This run uses the IHP SG13G2 PDK with a modified .lib file. The gates' delay, capacitance and power values were changed, so the results differ from those of the original IHP SG13G2. The other PDK files (.lef, .gds, wire RC) are unchanged.

<file path="src/rtl/autoconfig_pkg.sv">
// autoconfig_pkg: register offsets, er_Type constants, size codes and FSM states for the Zorro II AutoConfig chain
package autoconfig_pkg;

   // Offsets are A6..A1, i.e. the byte offset within $E8xxxx shifted right by one
   localparam logic [5:0] OFF_ER_TYPE  = 6'h00;
   localparam logic [5:0] OFF_ER_SIZE  = 6'h01;
   localparam logic [5:0] OFF_PROD_HI  = 6'h02;
   localparam logic [5:0] OFF_PROD_LO  = 6'h03;
   localparam logic [5:0] OFF_ER_FLAGS = 6'h04;
   localparam logic [5:0] OFF_MFG      = 6'h08;
   localparam logic [5:0] OFF_SERIAL   = 6'h0C;
   localparam logic [5:0] OFF_ROM      = 6'h14;
   localparam logic [5:0] OFF_CTRL_0   = 6'h20;
   localparam logic [5:0] OFF_CTRL_1   = 6'h21;
   localparam logic [5:0] OFF_BASE_HI  = 6'h24;
   localparam logic [5:0] OFF_BASE_LO  = 6'h25;
   localparam logic [5:0] OFF_SHUTUP   = 6'h26;

   localparam logic [1:0] ERT_ZORRO_II = 2'b11;
   localparam logic [3:0] ER_FLAGS     = 4'b1100;

   typedef enum logic [2:0] {
      SIZE_8M   = 3'b000,
      SIZE_64K  = 3'b001,
      SIZE_128K = 3'b010,
      SIZE_256K = 3'b011,
      SIZE_512K = 3'b100,
      SIZE_1M   = 3'b101,
      SIZE_2M   = 3'b110,
      SIZE_4M   = 3'b111
   } size_code_t;

   typedef enum logic [1:0] {ST_SELECT, ST_ACTIVE, ST_WAIT_AS, ST_DONE} state_t;

   function automatic logic [3:0] nib16(input logic [15:0] v, input logic [1:0] k);
      return v[15-4*k -: 4];
   endfunction

   function automatic logic [3:0] nib32(input logic [31:0] v, input logic [2:0] k);
      return v[31-4*k -: 4];
   endfunction

endpackage

</file>
<file path="src/rtl/autoconfig_nibble_rom.sv">
// autoconfig_nibble_rom: combinational AutoConfig register nibble for the board selected by cur
module autoconfig_nibble_rom
   import autoconfig_pkg::*;
#(
   parameter int                      NUM_BOARDS  = 2,
   parameter int                      CW          = 2,
   parameter logic [15:0]             MFG_ID      = 16'h082C,
   parameter logic [31:0]             SERIAL      = 32'h0,
   parameter logic [8*NUM_BOARDS-1:0]  PROD_IDS    = {8'd6, 8'd8},
   parameter logic [3*NUM_BOARDS-1:0]  SIZE_CODES  = {3'b001, 3'b000},
   parameter logic [NUM_BOARDS-1:0]    MEMLIST     = 2'b01,
   parameter logic [NUM_BOARDS-1:0]    ROM_VALID   = 2'b10,
   parameter logic [16*NUM_BOARDS-1:0] ROM_OFFSETS = {16'h0001, 16'h0}
)(
   input  logic [5:0]    a_low,
   input  logic [CW-1:0] cur,
   output logic [3:0]    nibble
);

   logic [7:0]  prod;
   logic [2:0]  size;
   logic        ml;
   logic        rv;
   logic [15:0] rom;
   logic [2:0]  sk;

   // Pick the current board's parameter slice
   always_comb begin
      prod = '0;
      size = '0;
      ml   = 1'b0;
      rv   = 1'b0;
      rom  = '0;
      for (int i = 0; i < NUM_BOARDS; i++)
         if (cur == CW'(i)) begin
            prod = PROD_IDS[8*i +: 8];
            size = SIZE_CODES[3*i +: 3];
            ml   = MEMLIST[i];
            rv   = ROM_VALID[i];
            rom  = ROM_OFFSETS[16*i +: 16];
         end
   end

   // Serial nibbles span $0C..$13, so the index is taken modulo 8
   assign sk = a_low[2:0] - OFF_SERIAL[2:0];

   // Everything except er_Type/size and the control pair reads back inverted
   always_comb begin
      nibble = (a_low == OFF_ER_TYPE)                     ? {ERT_ZORRO_II, ml, rv} :
               (a_low == OFF_ER_SIZE)                     ? {1'b0, size} :
               (a_low == OFF_PROD_HI)                     ? ~prod[7:4] :
               (a_low == OFF_PROD_LO)                     ? ~prod[3:0] :
               (a_low == OFF_ER_FLAGS)                    ? ~ER_FLAGS :
               (a_low[5:2] == OFF_MFG[5:2])               ? ~nib16(MFG_ID, a_low[1:0]) :
               (a_low >= OFF_SERIAL && a_low < OFF_ROM)   ? ~nib32(SERIAL, sk) :
               (a_low[5:2] == OFF_ROM[5:2])               ? (rv ? ~nib16(rom, a_low[1:0]) : 4'hF) :
               (a_low == OFF_CTRL_0 || a_low == OFF_CTRL_1) ? 4'h0 : 4'hF;
   end

endmodule

</file>
<file path="src/rtl/autoconfig_zii_chain.sv">
// autoconfig_zii_chain: presents NUM_BOARDS logical Zorro II boards in turn at $E8xxxx and captures their bases
module autoconfig_zii_chain
   import autoconfig_pkg::*;
#(
   parameter int                      NUM_BOARDS  = 2,
   parameter logic [15:0]             MFG_ID      = 16'h082C,
   parameter logic [31:0]             SERIAL      = 32'h0,
   parameter logic [8*NUM_BOARDS-1:0]  PROD_IDS    = {8'd6, 8'd8},
   parameter logic [3*NUM_BOARDS-1:0]  SIZE_CODES  = {3'b001, 3'b000},
   parameter logic [NUM_BOARDS-1:0]    MEMLIST     = 2'b01,
   parameter logic [NUM_BOARDS-1:0]    ROM_VALID   = 2'b10,
   parameter logic [16*NUM_BOARDS-1:0] ROM_OFFSETS = {16'h0001, 16'h0}
)(
   input  logic                      C7M,
   input  logic                      RESET_n,
   input  logic                      CFGIN_n,
   input  logic                      AS_CPU_n,
   input  logic                      DS_n,
   input  logic                      RW_n,
   input  logic [7:0]                A_HIGH,
   input  logic [5:0]                A_LOW,
   input  logic [NUM_BOARDS-1:0]     BOARD_EN,
   input  logic [15:0]               data_in,
   output logic [15:0]               data_out,
   output logic                      data_oe,
   output logic [8*NUM_BOARDS-1:0]   BASE,
   output logic [NUM_BOARDS-1:0]     CONFIGURED_n,
   output logic                      CFGOUT_n
);

   localparam int CW = $clog2(NUM_BOARDS + 1);

   state_t        state;
   logic [CW-1:0] cur;
   logic [CW-1:0] sel_idx;
   logic          sel_found;
   logic [3:0]    lo_stage;
   logic [3:0]    nib_q;
   logic [3:0]    rom_nib;
   logic          as_meta;
   logic          as_s;
   logic          as_d;
   logic          access;
   logic          rd;
   logic          wr;
   logic          unused_data;

   assign unused_data = ^data_in[11:0];
   assign access      = !CFGIN_n && state == ST_ACTIVE && A_HIGH == 8'hE8 && !AS_CPU_n;
   assign rd          = access && !DS_n && RW_n;
   assign wr          = access && !DS_n && !RW_n;
   assign data_oe     = rd;
   assign data_out    = {nib_q, 12'd0};

   autoconfig_nibble_rom #(
      .NUM_BOARDS (NUM_BOARDS),
      .CW         (CW),
      .MFG_ID     (MFG_ID),
      .SERIAL     (SERIAL),
      .PROD_IDS   (PROD_IDS),
      .SIZE_CODES (SIZE_CODES),
      .MEMLIST    (MEMLIST),
      .ROM_VALID  (ROM_VALID),
      .ROM_OFFSETS(ROM_OFFSETS)
   ) u_rom (
      .a_low (A_LOW),
      .cur   (cur),
      .nibble(rom_nib)
   );

   // Lowest enabled board at or above cur; descending scan leaves the lowest hit
   always_comb begin
      sel_found = 1'b0;
      sel_idx   = cur;
      for (int i = NUM_BOARDS - 1; i >= 0; i--)
         if (CW'(i) >= cur && BOARD_EN[i]) begin
            sel_found = 1'b1;
            sel_idx   = CW'(i);
         end
   end

   // Two-flop synchroniser plus a delayed copy for AS rising-edge detection
   always_ff @(posedge C7M or negedge RESET_n) begin
      if (!RESET_n) begin
         as_meta <= 1'b1;
         as_s    <= 1'b1;
         as_d    <= 1'b1;
      end else begin
         as_meta <= AS_CPU_n;
         as_s    <= as_meta;
         as_d    <= as_s;
      end
   end

   // Read nibble is captured while a read is in progress and held afterwards
   always_ff @(posedge C7M or negedge RESET_n) begin
      if (!RESET_n)
         nib_q <= 4'hF;
      else if (rd)
         nib_q <= rom_nib;
   end

   // Chain sequencer: select board, answer, wait for end of strobe, advance
   always_ff @(posedge C7M or negedge RESET_n) begin
      if (!RESET_n) begin
         state        <= ST_SELECT;
         cur          <= '0;
         lo_stage     <= 4'h0;
         BASE         <= '0;
         CONFIGURED_n <= '1;
         CFGOUT_n     <= 1'b1;
      end else begin
         case (state)
            ST_SELECT: begin
               cur      <= sel_idx;
               state    <= sel_found ? ST_ACTIVE : ST_DONE;
               CFGOUT_n <= sel_found;
            end
            ST_ACTIVE: begin
               if (wr && A_LOW == OFF_BASE_LO)
                  lo_stage <= data_in[15:12];
               if (wr && A_LOW == OFF_BASE_HI) begin
                  for (int i = 0; i < NUM_BOARDS; i++)
                     if (cur == CW'(i)) begin
                        BASE[8*i +: 8]  <= {data_in[15:12], lo_stage};
                        CONFIGURED_n[i] <= 1'b0;
                     end
                  state <= ST_WAIT_AS;
               end
               if (wr && A_LOW == OFF_SHUTUP)
                  state <= ST_WAIT_AS;
            end
            ST_WAIT_AS: begin
               if (as_s && !as_d) begin
                  cur      <= cur + 1'b1;
                  lo_stage <= 4'h0;
                  state    <= ST_SELECT;
               end
            end
            ST_DONE: CFGOUT_n <= 1'b0;
         endcase
      end
   end

endmodule

</file>
<file path="config.mk">
export PLATFORM = ihp-sg13g2
export DESIGN_NAME = autoconfig_zii_chain
export DESIGN_NICKNAME = d
export VERILOG_FILES = /design/src/rtl/autoconfig_pkg.sv /design/src/rtl/autoconfig_nibble_rom.sv /design/src/rtl/autoconfig_zii_chain.sv
export SDC_FILE = /design/constraint.sdc
export NUM_CORES = 1
export LEC_CHECK = 0
export ABC_CLOCK_PERIOD_IN_PS = 900
export BUFFER_PORTS_ARGS = -buffer_cell sg13g2_buf_2
export CORE_ASPECT_RATIO = 1.75
export CORE_MARGIN = 22
export CORE_UTILIZATION = 45
export CTS_BUF_LIST = sg13g2_buf_8
export CTS_CLUSTER_DIAMETER = 30
export DETAILED_ROUTE_END_ITERATION = 12
export LIB_FILES = /design/modified/sg13g2_stdcell_typ_1p20V_25C.lib
export PLACE_DENSITY = 0.78
export SLEW_MARGIN = 0
export SYNTH_ARGS = -nofsm -noshare
export SYNTH_HDL_FRONTEND = slang
export SYNTH_HIERARCHICAL = 1
export SYNTH_SLANG_ARGS = --single-unit
</file>
<file path="constraint.sdc">
create_clock -name C7M -period 0.9 [get_ports C7M]
set_input_delay 0.18 -clock C7M [delete_from_list [all_inputs] [get_ports C7M]]
set_output_delay 0.18 -clock C7M [all_outputs]
set_load 0.1 [all_outputs]
</file>
<file path="ihp-sg13g2_excerpts/config.mk">
# Some lines of ihp-sg13g2/config.mk
# The design's config.mk overrides what is set with ?=.
export DONT_USE_CELLS += \
sg13g2_lgcp_1 \
sg13g2_sighold \
sg13g2_slgcp_1 \
sg13g2_dfrbp_2
export MIN_ROUTING_LAYER    ?= Metal2
export MAX_ROUTING_LAYER    ?= Metal5
</file>
<file path="ihp-sg13g2_excerpts/tech.lef">
# Some lines of ihp-sg13g2/lef/sg13g2_tech.lef
LAYER Metal2
  TYPE ROUTING ;
  DIRECTION VERTICAL ;
  PITCH 0.48 ;
  WIDTH 0.20 ;
END Metal2
LAYER Metal3
  TYPE ROUTING ;
  DIRECTION HORIZONTAL ;
  PITCH 0.42 ;
  WIDTH 0.20 ;
END Metal3
LAYER Metal4
  TYPE ROUTING ;
  DIRECTION VERTICAL ;
  PITCH 0.48 ;
  WIDTH 0.20 ;
END Metal4
LAYER Metal5
  TYPE ROUTING ;
  DIRECTION HORIZONTAL ;
  PITCH 0.42 ;
  WIDTH 0.20 ;
END Metal5
# Some lines of ihp-sg13g2/lef/sg13g2_stdcell.lef
SITE CoreSite
  CLASS CORE ;
  SIZE 0.48 BY 3.78 ;
END CoreSite
</file>
<file path="ihp-sg13g2_excerpts/setRC.tcl">
# Some lines of ihp-sg13g2/setRC.tcl
# kohm/um and pF/um, for estimates until the routed wires are extracted.
set_layer_rc -layer Metal2 -resistance 2.53519E-03 -capacitance 1.69121E-04
set_layer_rc -layer Metal3 -resistance 1.54329E-03 -capacitance 1.82832E-04
set_layer_rc -layer Metal4 -resistance 6.31424E-04 -capacitance 1.66454E-04
set_layer_rc -layer Metal5 -resistance 6.84051E-04 -capacitance 8.57431E-05
set_wire_rc -signal -resistance 2.07259E-03 -capacitance 1.73072E-04
set_wire_rc -clock -resistance 2.48603E-03 -capacitance 1.44812E-04
</file>
<file path="ihp-sg13g2_excerpts/modified/cells.lib">
/* modified .lib: these are not the original PDK's values */
/* An excerpt, not the whole library; the values are the modified ones that the flow read. It holds,
   for a selection of cell families, the type with the most total area after synthesis of the first
   run. Some cells of the worst setup path after synthesis of the first run are included. Some of
   that path's arcs have their delay table, with only the index points near the path's slews and
   loads. The other tables are samples, cut to their first index points. Everything else is left
   out. */
/* /design/modified/sg13g2_stdcell_typ_1p20V_25C.lib (modified) */
library (sg13g2_stdcell_typ_1p20V_25C) {
  delay_model : table_lookup;
  capacitive_load_unit (1,pf);
  leakage_power_unit : "1pW";
  time_unit : "1ns";
  voltage_unit : "1V";
  input_threshold_pct_fall : 50;
  input_threshold_pct_rise : 50;
  nom_voltage : 1.2;
  output_threshold_pct_fall : 50;
  output_threshold_pct_rise : 50;
  slew_lower_threshold_pct_fall : 20;
  slew_lower_threshold_pct_rise : 20;
  slew_upper_threshold_pct_fall : 80;
  slew_upper_threshold_pct_rise : 80;
  power_lut_template (POWER_7x7ds1) {
    variable_1 : input_transition_time;
    variable_2 : total_output_net_capacitance;
  }
  lu_table_template (TIMING_DELAY_7x7ds1) {
    variable_1 : input_net_transition;
    variable_2 : total_output_net_capacitance;
  }
  power_lut_template (passive_POWER_7x1ds1) {
    variable_1 : input_transition_time;
  }
  cell (sg13g2_a22oi_1) {
    area : 10.8486;
    cell_leakage_power : 147.197;
    pin (Y) {
      direction : "output";
      function : "!((A1*A2)+(B1*B2))";
      max_capacitance : 0.3;
      timing () {
        related_pin : "A1";
        timing_sense : negative_unate;
        timing_type : combinational;
        cell_rise (TIMING_DELAY_7x7ds1) {
          index_1 ("0.0186, 0.0966, 0.174");
          index_2 ("0.001, 0.0234");
          values ( \
            "0.0340674, 0.116897", \
            "0.0516776, 0.137879", \
            "0.0621498, 0.155345" \
          );
        }
      }
    }
    pin (A1) {
      direction : "input";
      capacitance : 0.00245185;
    }
    pin (A2) {
      direction : "input";
      capacitance : 0.0024456;
    }
    pin (B1) {
      direction : "input";
      capacitance : 0.00239992;
    }
    pin (B2) {
      direction : "input";
      capacitance : 0.00238216;
    }
  }
  cell (sg13g2_and2_1) {
    area : 9.072;
    cell_leakage_power : 90.8226;
    pin (X) {
      direction : "output";
      function : "(A*B)";
      max_capacitance : 0.3;
      timing () {
        related_pin : "A";
        timing_sense : positive_unate;
        timing_type : combinational;
        cell_rise (TIMING_DELAY_7x7ds1) {
          index_1 ("0.0186, 0.0966");
          index_2 ("0.001, 0.0234, 0.039");
          values ( \
            "0.0543639, 0.110767, 0.146604", \
            "0.0807595, 0.137961, 0.173735" \
          );
        }
      }
    }
    pin (A) {
      direction : "input";
      capacitance : 0.00236458;
    }
    pin (B) {
      direction : "input";
      capacitance : 0.00235859;
    }
  }
  cell (sg13g2_buf_1) {
    area : 7.2576;
    cell_leakage_power : 66.1902;
    pin (X) {
      direction : "output";
      function : "A";
      max_capacitance : 0.3;
      timing () {
        related_pin : "A";
        timing_sense : positive_unate;
        timing_type : combinational;
        cell_rise (TIMING_DELAY_7x7ds1) {
          index_1 ("0.0186, 0.0966");
          index_2 ("0.001, 0.0234, 0.039");
          values ( \
            "0.0332996, 0.0772611, 0.106457", \
            "0.0555928, 0.0999828, 0.129226" \
          );
        }
      }
    }
    pin (A) {
      direction : "input";
      capacitance : 0.00224076;
    }
  }
  cell (sg13g2_dfrbpq_1) {
    area : 48.9888;
    cell_leakage_power : 469.675;
    pin (Q) {
      direction : "output";
      function : "IQ";
      max_capacitance : 0.3;
      timing () {
        related_pin : "CLK";
        timing_sense : non_unate;
        timing_type : rising_edge;
        cell_rise (TIMING_DELAY_7x7ds1) {
          index_1 ("0.0186, 0.0966");
          index_2 ("0.001, 0.0234");
          values ( \
            "0.115671, 0.163951", \
            "0.143473, 0.192179" \
          );
        }
      }
    }
    pin (CLK) {
      direction : "input";
      capacitance : 0.00218805;
      internal_power () {
        rise_power (passive_POWER_7x1ds1) {
          index_1 ("0.0186, 0.0966");
          values ( \
            "0.00927931, 0.00895482" \
          );
        }
      }
    }
    pin (D) {
      direction : "input";
      capacitance : 0.0011215;
    }
    pin (RESET_B) {
      direction : "input";
      capacitance : 0.00401846;
    }
    ff (IQ,IQN) {
      clear : "RESET_B'";
      clocked_on : "CLK";
      next_state : "D";
    }
  }
  cell (sg13g2_inv_1) {
    area : 5.4432;
    cell_leakage_power : 43.4722;
    pin (Y) {
      direction : "output";
      function : "!(A)";
      max_capacitance : 0.3;
      timing () {
        related_pin : "A";
        timing_sense : negative_unate;
        timing_type : combinational;
        cell_fall (TIMING_DELAY_7x7ds1) {
          index_1 ("0.0186, 0.0966");
          index_2 ("0.001, 0.0234");
          values ( \
            "0.0117314, 0.0425674", \
            "0.0234137, 0.0695315" \
          );
        }
      }
      internal_power () {
        related_pin : "A";
        rise_power (POWER_7x7ds1) {
          index_1 ("0.0186, 0.0966, 0.174");
          index_2 ("0.001, 0.0234");
          values ( \
            "0.00129061, 0.00165965", \
            "0.00129023, 0.00145422", \
            "0.00144619, 0.00140688" \
          );
        }
      }
    }
    pin (A) {
      direction : "input";
      capacitance : 0.00275275;
    }
  }
  cell (sg13g2_mux2_1) {
    area : 18.144;
    cell_leakage_power : 209.388;
    pin (X) {
      direction : "output";
      function : "(!S*A0)+(S*A1)";
      max_capacitance : 0.3;
      timing () {
        related_pin : "A0";
        timing_sense : positive_unate;
        timing_type : combinational;
        cell_rise (TIMING_DELAY_7x7ds1) {
          index_1 ("0.0186, 0.0966, 0.174");
          index_2 ("0.001, 0.0234");
          values ( \
            "0.049768, 0.0942547", \
            "0.0721395, 0.116836", \
            "0.0873632, 0.132622" \
          );
        }
      }
      internal_power () {
        related_pin : "S";
        rise_power (POWER_7x7ds1) {
          index_1 ("0.0186, 0.0966");
          index_2 ("0.001, 0.0234, 0.039");
          values ( \
            "0.00635374, 0.00662016, 0.00663941", \
            "0.0062898, 0.00654271, 0.00658359" \
          );
        }
      }
    }
    pin (A0) {
      direction : "input";
      capacitance : 0.00219663;
    }
    pin (A1) {
      direction : "input";
      capacitance : 0.00227884;
    }
    pin (S) {
      direction : "input";
      capacitance : 0.00398974;
    }
  }
  cell (sg13g2_nand2_1) {
    area : 7.2576;
    cell_leakage_power : 61.7467;
    pin (Y) {
      direction : "output";
      function : "!(A*B)";
      max_capacitance : 0.3;
    }
    pin (A) {
      direction : "input";
      capacitance : 0.0024819;
    }
    pin (B) {
      direction : "input";
      capacitance : 0.00256118;
    }
  }
  cell (sg13g2_nand3_1) {
    area : 9.072;
    pin (Y) {
      direction : "output";
      function : "!(A*B*C)";
      max_capacitance : 0.3;
      timing () {
        related_pin : "B";
        timing_sense : negative_unate;
        timing_type : combinational;
        cell_fall (TIMING_DELAY_7x7ds1) {
          index_1 ("0.0966, 0.174");
          index_2 ("0.001, 0.0234");
          values ( \
            "0.0745428, 0.209681", \
            "0.0906507, 0.239334" \
          );
        }
      }
    }
    pin (A) {
      direction : "input";
      capacitance : 0.0024766;
    }
    pin (B) {
      direction : "input";
      capacitance : 0.00258816;
    }
    pin (C) {
      direction : "input";
      capacitance : 0.00256209;
    }
  }
  cell (sg13g2_nor3_1) {
    area : 9.072;
    cell_leakage_power : 100.789;
    pin (Y) {
      direction : "output";
      function : "!(A+B+C)";
      max_capacitance : 0.3;
      timing () {
        related_pin : "B";
        timing_sense : negative_unate;
        timing_type : combinational;
        cell_rise (TIMING_DELAY_7x7ds1) {
          index_1 ("0.0186, 0.0966, 0.174");
          index_2 ("0.001, 0.0234, 0.039");
          values ( \
            "0.0656225, 0.248552, 0.374375", \
            "0.0887643, 0.274982, 0.401144", \
            "0.103429, 0.299122, 0.425358" \
          );
        }
      }
      timing () {
        related_pin : "C";
        timing_sense : negative_unate;
        timing_type : combinational;
        cell_rise (TIMING_DELAY_7x7ds1) {
          index_1 ("0.0186, 0.0966");
          index_2 ("0.0648, 0.108, 0.18");
          values ( \
            "0.568631, 0.915766, 1.49477", \
            "0.596757, 0.945226, 1.52343" \
          );
        }
      }
    }
    pin (A) {
      direction : "input";
      capacitance : 0.00234856;
    }
    pin (B) {
      direction : "input";
      capacitance : 0.00235736;
    }
    pin (C) {
      direction : "input";
      capacitance : 0.00226103;
    }
  }
  cell (sg13g2_o21ai_1) {
    area : 9.072;
    cell_leakage_power : 88.648;
    pin (Y) {
      direction : "output";
      function : "!((A1+A2)*B1)";
      max_capacitance : 0.3;
      timing () {
        related_pin : "A1";
        timing_sense : negative_unate;
        timing_type : combinational;
        cell_rise (TIMING_DELAY_7x7ds1) {
          index_1 ("0.0186, 0.0966");
          index_2 ("0.001, 0.0234");
          values ( \
            "0.0688467, 0.230336", \
            "0.0982087, 0.263713" \
          );
        }
      }
    }
    pin (A1) {
      direction : "input";
      capacitance : 0.00320297;
    }
    pin (A2) {
      direction : "input";
      capacitance : 0.00317357;
    }
    pin (B1) {
      direction : "input";
      capacitance : 0.00304915;
    }
  }
  cell (sg13g2_or4_1) {
    area : 14.5152;
    cell_leakage_power : 63.2956;
    pin (X) {
      direction : "output";
      function : "(A+B+C+D)";
      max_capacitance : 0.3;
      timing () {
        related_pin : "A";
        timing_sense : positive_unate;
        timing_type : combinational;
        cell_rise (TIMING_DELAY_7x7ds1) {
          index_1 ("0.0186, 0.0966, 0.174");
          index_2 ("0.001, 0.0234");
          values ( \
            "0.0439075, 0.0891742", \
            "0.0719095, 0.117077", \
            "0.0912594, 0.137229" \
          );
        }
      }
    }
    pin (A) {
      direction : "input";
      capacitance : 0.00214792;
    }
    pin (B) {
      direction : "input";
      capacitance : 0.00207263;
    }
    pin (C) {
      direction : "input";
      capacitance : 0.00204544;
    }
    pin (D) {
      direction : "input";
      capacitance : 0.0019773;
    }
  }
  cell (sg13g2_tielo) {
    area : 7.2576;
    cell_leakage_power : 41.6506;
    pin (L_LO) {
      direction : "output";
      function : "0";
    }
  }
  cell (sg13g2_xor2_1) {
    area : 14.5152;
    cell_leakage_power : 197.754;
    pin (X) {
      direction : "output";
      function : "(A^B)";
      max_capacitance : 0.3;
      timing () {
        related_pin : "A";
        timing_sense : non_unate;
        timing_type : combinational;
        cell_rise (TIMING_DELAY_7x7ds1) {
          index_1 ("0.0186, 0.0966");
          index_2 ("0.001, 0.0234");
          values ( \
            "0.0487427, 0.158254", \
            "0.0724919, 0.185727" \
          );
        }
      }
    }
    pin (A) {
      direction : "input";
      capacitance : 0.00476857;
    }
    pin (B) {
      direction : "input";
      capacitance : 0.00426256;
    }
  }
}
</file>
The following results are with the modified .lib, not the original.
* Use of the excerpt's cells after synthesis of the first run *
cells by type
  cell type         number  area of all instances (um^2)
  dfrbpq_1          34      1665.6
  mux2_1            25      453.6
  inv_1             21      114.3
  buf_1             15      108.9
  nor3_1            8       72.6
  and2_1            7       63.5
  nand2_1           8       58.1
  nand3_1           6       54.4
  or4_1             3       43.5
  a22oi_1           4       43.4
  o21ai_1           3       27.2
  xor2_1            1       14.5
  tielo             1       7.3
  other types (12)  31      310.3
  total             167     3037.2

* Slew, load and delay along the worst setup path after synthesis of the first run *
Ideal clock, no wire load.

launch
  path type = in2out
  input arrival = 0.1800 ns

arc by arc
  cell type  pins  edges       input transition (ns)  output load (pF)  cell delay (ns)  arrival at the output (ns)
  inv_1      A->Y  rise->fall  0.0000                 0.0047            0.0134           0.1934
  nor3_1     B->Y  fall->rise  0.0104                 0.0080            0.1205           0.3139
  nand3_1    B->Y  rise->fall  0.1265                 0.0022            0.0883           0.4022
  nor3_1     C->Y  fall->rise  0.0530                 0.1000            0.8644           1.2666

at the end point
  arrival time = 1.2666 ns
  required time = 0.7200 ns
  slack = -0.5466 ns

The following results are with the modified .lib, not the original.
==> results of run 1 <==
-- metal layers --
layer   track usage  vias up  part of all wire
Metal1            -      730                 -
Metal2        0.155      573              0.62
Metal3       0.0727       18              0.37
Metal4            0        0            0.0093
Metal5            0        -                 0
-- per-stage QoR --
stage               utilization  total power [mW]
finish                    0.602              3.11
global route              0.602              3.20
CTS                       0.602              3.13
detailed placement        0.565              1.94
global placement          0.565              1.94
floorplan                     -              1.87
-- path summary, 6_finish.rpt --
path                                 from          end  depth (start not counted)
worst max-delay path            A_HIGH[1]      BASE[3]                          7
worst max register to register   state[1]      BASE[3]                          6
worst min register to register    as_meta         as_s                          0
max in group asynchronous         RESET_n      BASE[2]                          3
worst min-delay path              as_meta         as_s                          0
min in group asynchronous         RESET_n  lo_stage[1]                          2
-- sequential cells by signal, summed over array words and instances, names as in the netlist --
name / flops
as_meta: 1
as_s: 1
nib_q: 4
cur: 2
state: 2
CFGOUT_n: 1
as_d: 1
lo_stage: 4
BASE: 16
CONFIGURED_n: 2
-- placed cells by master, fill, tap and decap left out, drive strengths merged --
master,n
mux2,25
or4,3
a21oi,3
nor3,9
buf,82
nand3b,1
nand2,8
and4,1
dfrbpq,34
xor2,1
nand3,6
and2,7
tielo,12
or2,1
nand2b,3
nor2b,7
nor2,7
nand4,4
nor4,2
inv,27
a22oi,4
o21ai,3
a21o,1
-- cells by family (layout without fill, tap and decap cells) --
family,after synthesis,after routing,synth area share
AND/OR/NAND/NOR,59,59,0.185
buffers and inverters,36,109,0.0735
flip-flops,34,34,0.548
multiplexers,25,25,0.149
AO/OA/AOI/OAI,11,11,0.0364
other,1,12,0.00239
XOR/XNOR,1,1,0.00478
-- critical path, cell delays in order --
cell and delay, ns:
buf_2 0.04, or4_1 0.14, nor4_2 0.16, nand4_1 0.14
buf_2 0.08, buf_8 0.06, mux2_1 0.08
-- power groups by stage --
stage | combinational [mW] | sequential (mW) | clock [mW]
finish | 0.227 | 1.71 | 1.17
detailed placement | 0.223 | 1.72 | 0
CTS | 0.223 | 1.71 | 1.19
global placement | 0.219 | 1.72 | 0
floorplan | 0.147 | 1.72 | 0
global route | 0.245 | 1.71 | 1.24
-- what timing repair did --
| item | in CTS | in global routing |
|---|---|---|
| resized for setup | 0 | 1 |
| endpoints found under the hold margin | 0 | 0 |
| endpoints found under the setup margin | 0 | 5 |
-- cell type report --
| class | instances | area [um^2] |
|---|---|---|
| Fill cell | 351 | 2610 |
| Sequential cell | 34 | 1670 |
| Multi-Input combinational cell | 96 | 1160 |
| Timing Repair Buffer | 73 | 677 |
| Clock buffer | 9 | 212 |
| Inverter | 21 | 114 |
| Tie cell | 12 | 87.1 |
| Clock inverter | 6 | 32.7 |
==> results.md, run 1 <==
* Outcome: complete, no violations
* First-pass GRT wire length at 9350 um
* Routed length on Metal2 at 3720 um
* Number of distinct standard cells referenced by the synthesized netlist at 25
* Fraction of power spent switching nets at 0.170
* Via count of the first global-routing pass at 1,375
* Master cell of the clock root buffer: buf_8
* Cell count after placement at 236
* Portion of synthesized cell area occupied by the leading cell type at 0.548
* Antenna-violating nets left at 0
* DRC violation count after routing at 0
* TNS Setup at 0 ns
* Number of iterations in the first detailed-routing pass at 4
* Net switching power figure at 0.529 mW
* Max-fanout violation count at 0
* Port Buffer Count at 49
* Final count of hold timing violations at 0
* Number of setup buffers added after CTS at 0
* Maximum buffer depth of the clock tree at 2
* Transition at the pin with the smallest max-transition slack at 0.156 ns
* Proportion of synthesized chip area in sequential cells at 0.548
* Register bit total from synthesis at 34
* Vias post-DR at 1,321
* Number of nets in the layout at 285
* Setup violation total in the final timing report at 0
* Data arrival time of the worst path at 0.88 ns
* DPL Wire Length at 5100 um
* Worst reg-to-reg setup slack at 0.07 ns
* Data required time at the worst endpoint at 0.92 ns
* Wire length on Metal3 at 2220 um
* Crit path capture type: flip-flop
* Relative slew slack at 0.938
* Die Span X at 106 um
* Die outline area at 0.0162 mm^2
* Path type of the worst min-delay path: flip-flop to flip-flop
* Clock Pin Slew Worst Setup and Hold Paths at 0.02 ns
* Pre-CTS setup slack at -0.0601 ns
* Top area cells in the synthesized netlist: dfrbpq_1, mux2_1, inv_1, buf_1, nor3_1
* Primary FF master, synth: dfrbpq_1
* H-tree level count at 3
* Sink count of the clock tree at 34
* Vias/cell at 5.26
* CP Max Fanout at 8
* Finished Layout Cells at 251
* Total global routing overflow at 0
* Row count at 28
* Critical path startpoint category: input port
* Sum of routed wire length over all layers at 6000 um
* Gate power share at 0.073
* Boundary Pins at 74
* Inserted tap cell count at 0
* Leading post-synthesis cells by instance count: dfrbpq_1, mux2_1, inv_1
* Unrepaired setup endpoints after global routing: no
* Latest clock arrival within the worst-skew pair at 0.10 ns
* Cts hold-fix bufs at 0
* Synthesized area at 0.00304 mm^2
* Final critical-path share of the clock period at 0.957
* Sequential fraction of design power at 0.550
* Pins over their slew limit at 0
* Hold Slack at 0.138 ns
* GRT Resource Usage Total at 0.0545
* Clock share of power at 0.377
* IR Drop Worst-Case VDD at 2.31 mV
* Most area-hungry cell type in the Yosys netlist: dfrbpq_1
* Number of antenna violations at the first check in global routing at 0
* P_int at 2.58 mW
* Cell area reported after detailed placement at 0.00370 mm^2
* Pin count of the biggest net entering global routing at 9
* Number of buffers created by CTS at 9
* Effective utilization at floorplan at 0.463
* Worst Path Class, Setup: input port to flip-flop
* Count of yosys warnings during synthesis at 4
* First-iteration detailed-routing DRC count at 106
* WL per Instance at 23.9 um
* Syn Area/Cell at 18.2 um^2
* Final standard cell area without fillers at 0.00395 mm^2
* Areal power density over the cells at 789 mW/mm^2
* TritonCTS clock tree: built
* Overall die height at 153 um
* Area of the core region at 0.00655 mm^2
* Final period demand of the worst path at 0.861 ns
* Ratio of cells with drive above 1 in the final layout at 0.271
* Area Growth Syn to Fin at 30.0%
* Reported max-cap violation count at 0
* Number of antenna repair diodes at 0
* Setup slack of the critical path after layout at 0.0385 ns
* Post-synthesis instance total at 167
* Leak pwr at 137 nW
* Max Fclk at 1.16 GHz
* Metal4 Routed Length at 56 um
* Final Wtd Congestion at 0.542
* Most common cell in the netlist: dfrbpq_1
* Fin Clk Skew at 0.000934 ns
Note: power is estimated with default switching activity, not from simulation.
==> run 2, diff against run 1 <==
- CORE_ASPECT_RATIO: 1.75 -> default
- CORE_UTILIZATION: 45 -> 46
- PLACE_DENSITY: 0.78 -> 0.8
The following results are with the modified .lib, not the original.
==> run 2 against run 1 <==
Net effect:
- worst hold slack hardly changed
- clock-buffer cell count did not move
- cell area shrank 0.41%
- largest power group unchanged
- critical path depth unchanged
- total power up 0.10%
- largest cell class unchanged
- cell count decreased by 0.80%
- sequential cell count did not move
- combinational power about the same
- die area is 3.2% lower
- first-iteration DRC count decreased by 59%
==> results.md, run 2 (same netlist as run 1, synthesis figures left out) <==
* End point of the most critical hold path: as_s
* Most used cells in the layout excluding fill and tap cells: buf_2, dfrbpq_1, inv_1, mux2_1, buf_1
* Number of iterations in the first detailed-routing pass at 4 (unchanged)
* Die outline area at 0.0157 mm^2 (-3.2%)
* Combined area of the multi-input logic cells at 0.00116 mm^2 (-0.31%)
* Number of antenna repair diodes at 0 (unchanged)
* Crit-path cells: buf_2 -> or4_1 -> nor4_2 -> nand4_1 -> buf_2 -> buf_8 -> mux2_1
* Filler Cells Inserted at 333 (-5.1%)
* Port Buffer Count at 49 (unchanged)
* Critical-path cell with the highest stage delay: nor4_2
* Inserted tap cell count at 0 (unchanged)
* Pre-CTS setup slack at -0.0631 ns (-0.00293 ns)
* DPL Wire Length at 4930 um (-3.5%)
* Final Wtd Congestion at 0.542 (about the same)
* Total number of cells along the worst setup path at 7 (unchanged)
* Final critical-path share of the clock period at 0.946 (-0.0107)
* CTS-repair resized insts at 0 (unchanged)
* Ratio of cells with drive above 1 in the final layout at 0.273 (+0.00218)
* Worst reg2reg endpoint: BASE[11]
* Most used cell, CP: buf_2
* CP Max Fanout at 7 (-1)
* Fin Clk Skew at 0.00143 ns (+0.000496 ns)
* Worst Hold Path Cells at 0 (unchanged)
* Cts hold-fix bufs at 0 (unchanged)
* Cell area reported after detailed placement at 0.00369 mm^2 (-0.39%)
* Transition at the pin with the smallest max-transition slack at 0.177 ns (+0.0215 ns)
* Path type of the worst min-delay path: flip-flop to flip-flop
* Final period demand of the worst path at 0.852 ns (-0.00963 ns)
* WL per Instance at 23.5 um (-1.7%)
* H-tree level count at 3 (unchanged)
* Max-fanout violation count at 0 (unchanged)
* Crit path capture type: flip-flop
* Max stage delay on crit path at 0.16 ns (about the same)
* Data required time at the worst endpoint at 0.92 ns (about the same)
* DRC violation count after routing at 0 (unchanged)
* Leak pwr at 134 nW (-2.2%)
* Total global routing overflow at 0 (unchanged)
* Commonest non-fill, non-tap cell in the layout: buf_2
* Final standard cell area without fillers at 0.00393 mm^2 (-0.41%)
* Worst Path Class, Setup: input port to flip-flop
* Largest registers: BASE (16), lo_stage (4), nib_q (4)
* Count of cells along the worst register-to-register path at 6 (unchanged)
* Critical path startpoint category: input port
* Data arrival time of the worst path at 0.87 ns (about the same)
* GRT Resource Usage Total at 0.0540 (-0.000506)
* Buffer and inverter count on the worst path at 3 (unchanged)
* Setup violation total in the final timing report at 0 (unchanged)
* IR Drop Worst-Case VDD at 3.93 mV (+70%)
* Final count of hold timing violations at 0 (unchanged)
* Register name with the most flops: BASE
* Antenna-violating nets left at 0 (unchanged)
* Overall die height at 125 um (-18%)
* Setup slack of the critical path after layout at 0.0482 ns (+0.00963 ns)
* Area Growth Syn to Fin at 29.5%
* Areal power density over the cells at 793 mW/mm^2 (+0.52%)
* Boundary Pins at 74 (unchanged)
* Die Span X at 125 um (+18%)
* Clock Pin Slew Worst Setup and Hold Paths at 0.02 ns (about the same)
* First-pass GRT wire length at 9140 um (-2.2%)
* First-iteration detailed-routing DRC count at 43 (-59%)
* Latest clock arrival within the worst-skew pair at 0.10 ns (about the same)
* Via count of the first global-routing pass at 1,416 (+3.0%)
* Routed length on Metal2 at 3090 um (-17%)
* Metal4 Routed Length at 18 um (-68%)
* Footprint of the flip-flops and latches at 0.00167 mm^2 (unchanged)
* Sink count of the clock tree at 34 (unchanged)
* Max FFs per register at 16 (unchanged)
* Row count at 21 (-25%)
* Relative slew slack at 0.929 (-0.00856)
* Hold path start: as_meta
* Reported max-cap violation count at 0 (unchanged)
* Vias/cell at 5.25 (-0.27%)
* Reg2Reg Launch Point: state[1]
* Area of the core region at 0.00644 mm^2 (-1.7%)
* Pins over their slew limit at 0 (unchanged)
* Number of nets in the layout at 283 (-0.70%)
* TritonCTS clock tree: built
* Maximum buffer depth of the clock tree at 2 (unchanged)
* Number of antenna violations at the first check in global routing at 0 (unchanged)
* Number of setup buffers added after CTS at 0 (unchanged)
* Vias post-DR at 1,307 (-1.1%)
* Worst reg-to-reg setup slack at 0.10 ns (+0.03 ns)
* Kind of cell adding the most delay to the critical path: simple AND/OR/NAND/NOR gates
* Master cell of the clock root buffer: buf_8
* Outcome: complete, no violations
* Max Fclk at 1.17 GHz (+1.1%)
* Wire length on Metal3 at 2750 um (+24%)
* Number of buffers created by CTS at 9 (unchanged)
* Unrepaired setup endpoints after global routing: yes
* Sum of routed wire length over all layers at 5860 um (-2.4%)
* Effective utilization at floorplan at 0.472 (+0.00823)
* Pin count of the biggest net entering global routing at 9 (unchanged)
[run 2: cell types whose count changed in the layout (fill, tap and decap cells not counted), sizes merged]
cell / previous run / this run
buf: 82 / 80
[run 2: layout make-up]
type / count / share of cell area
clock buffers: 9 / 0.0540
clock inverters: 6 / 0.00831
inverters: 21 / 0.0291
multi-input cells: 96 / 0.294
flip-flops and latches: 34 / 0.424
tie cells: 12 / 0.0222
repair buffers: 71 / 0.169
[run 2: stage by stage]
stage / hold slack, ns / std cells / util / power (mW) / TNS (ns)
5_1_grt: 0.143 / 249 / 0.611 / 3.22 / -0.263
3_5_place_dp: 0.136 / 234 / 0.572 / 1.94 / -1.11
6_report: 0.138 / 249 / 0.611 / 3.12 / 0
2_1_floorplan: 0.134 / 178 / - / 1.87 / -0.112
3_3_place_gp: 0.135 / 234 / 0.572 / 1.94 / -0.604
4_1_cts: 0.139 / 249 / 0.610 / 3.14 / 0
[run 2: power breakdown]
part | total (mW) | switching [mW] | internal (mW)
Sequential | 1.71 | 0.00417 | 1.71
Clock | 1.18 | 0.364 | 0.817
Combinational | 0.224 | 0.165 | 0.0593
[run 2: worst reg2reg max path: stages (launching register included)]
cell	delay [ns]
dfrbpq_1	0.13
nand2b_1	0.10
nor4_2	0.13
nand4_1	0.14
buf_2	0.08
buf_8	0.05
mux2_1	0.08
[run 2: how the worst max path moves through the flow]
stage                         start  slack (ns)        to
final                       CFGIN_n        0.05  BASE[11]
after global placement    A_HIGH[1]       -0.04  BASE[12]
after detailed placement  A_HIGH[1]       -0.06  BASE[13]
after global routing        CFGIN_n       -0.03  BASE[11]
after floorplan            AS_CPU_n       -0.11   data_oe
after CTS                  state[1]        0.04  BASE[11]
[run 2: metal layers]
| metal | vias up | share of wire | track usage |
|---|---|---|---|
| Metal3 | 7 | 0.47 | 0.0891 |
| Metal1 | 728 | - | - |
| Metal2 | 572 | 0.53 | 0.132 |
| Metal4 | 0 | 0.0031 | 0 |
| Metal5 | - | 0 | 0 |
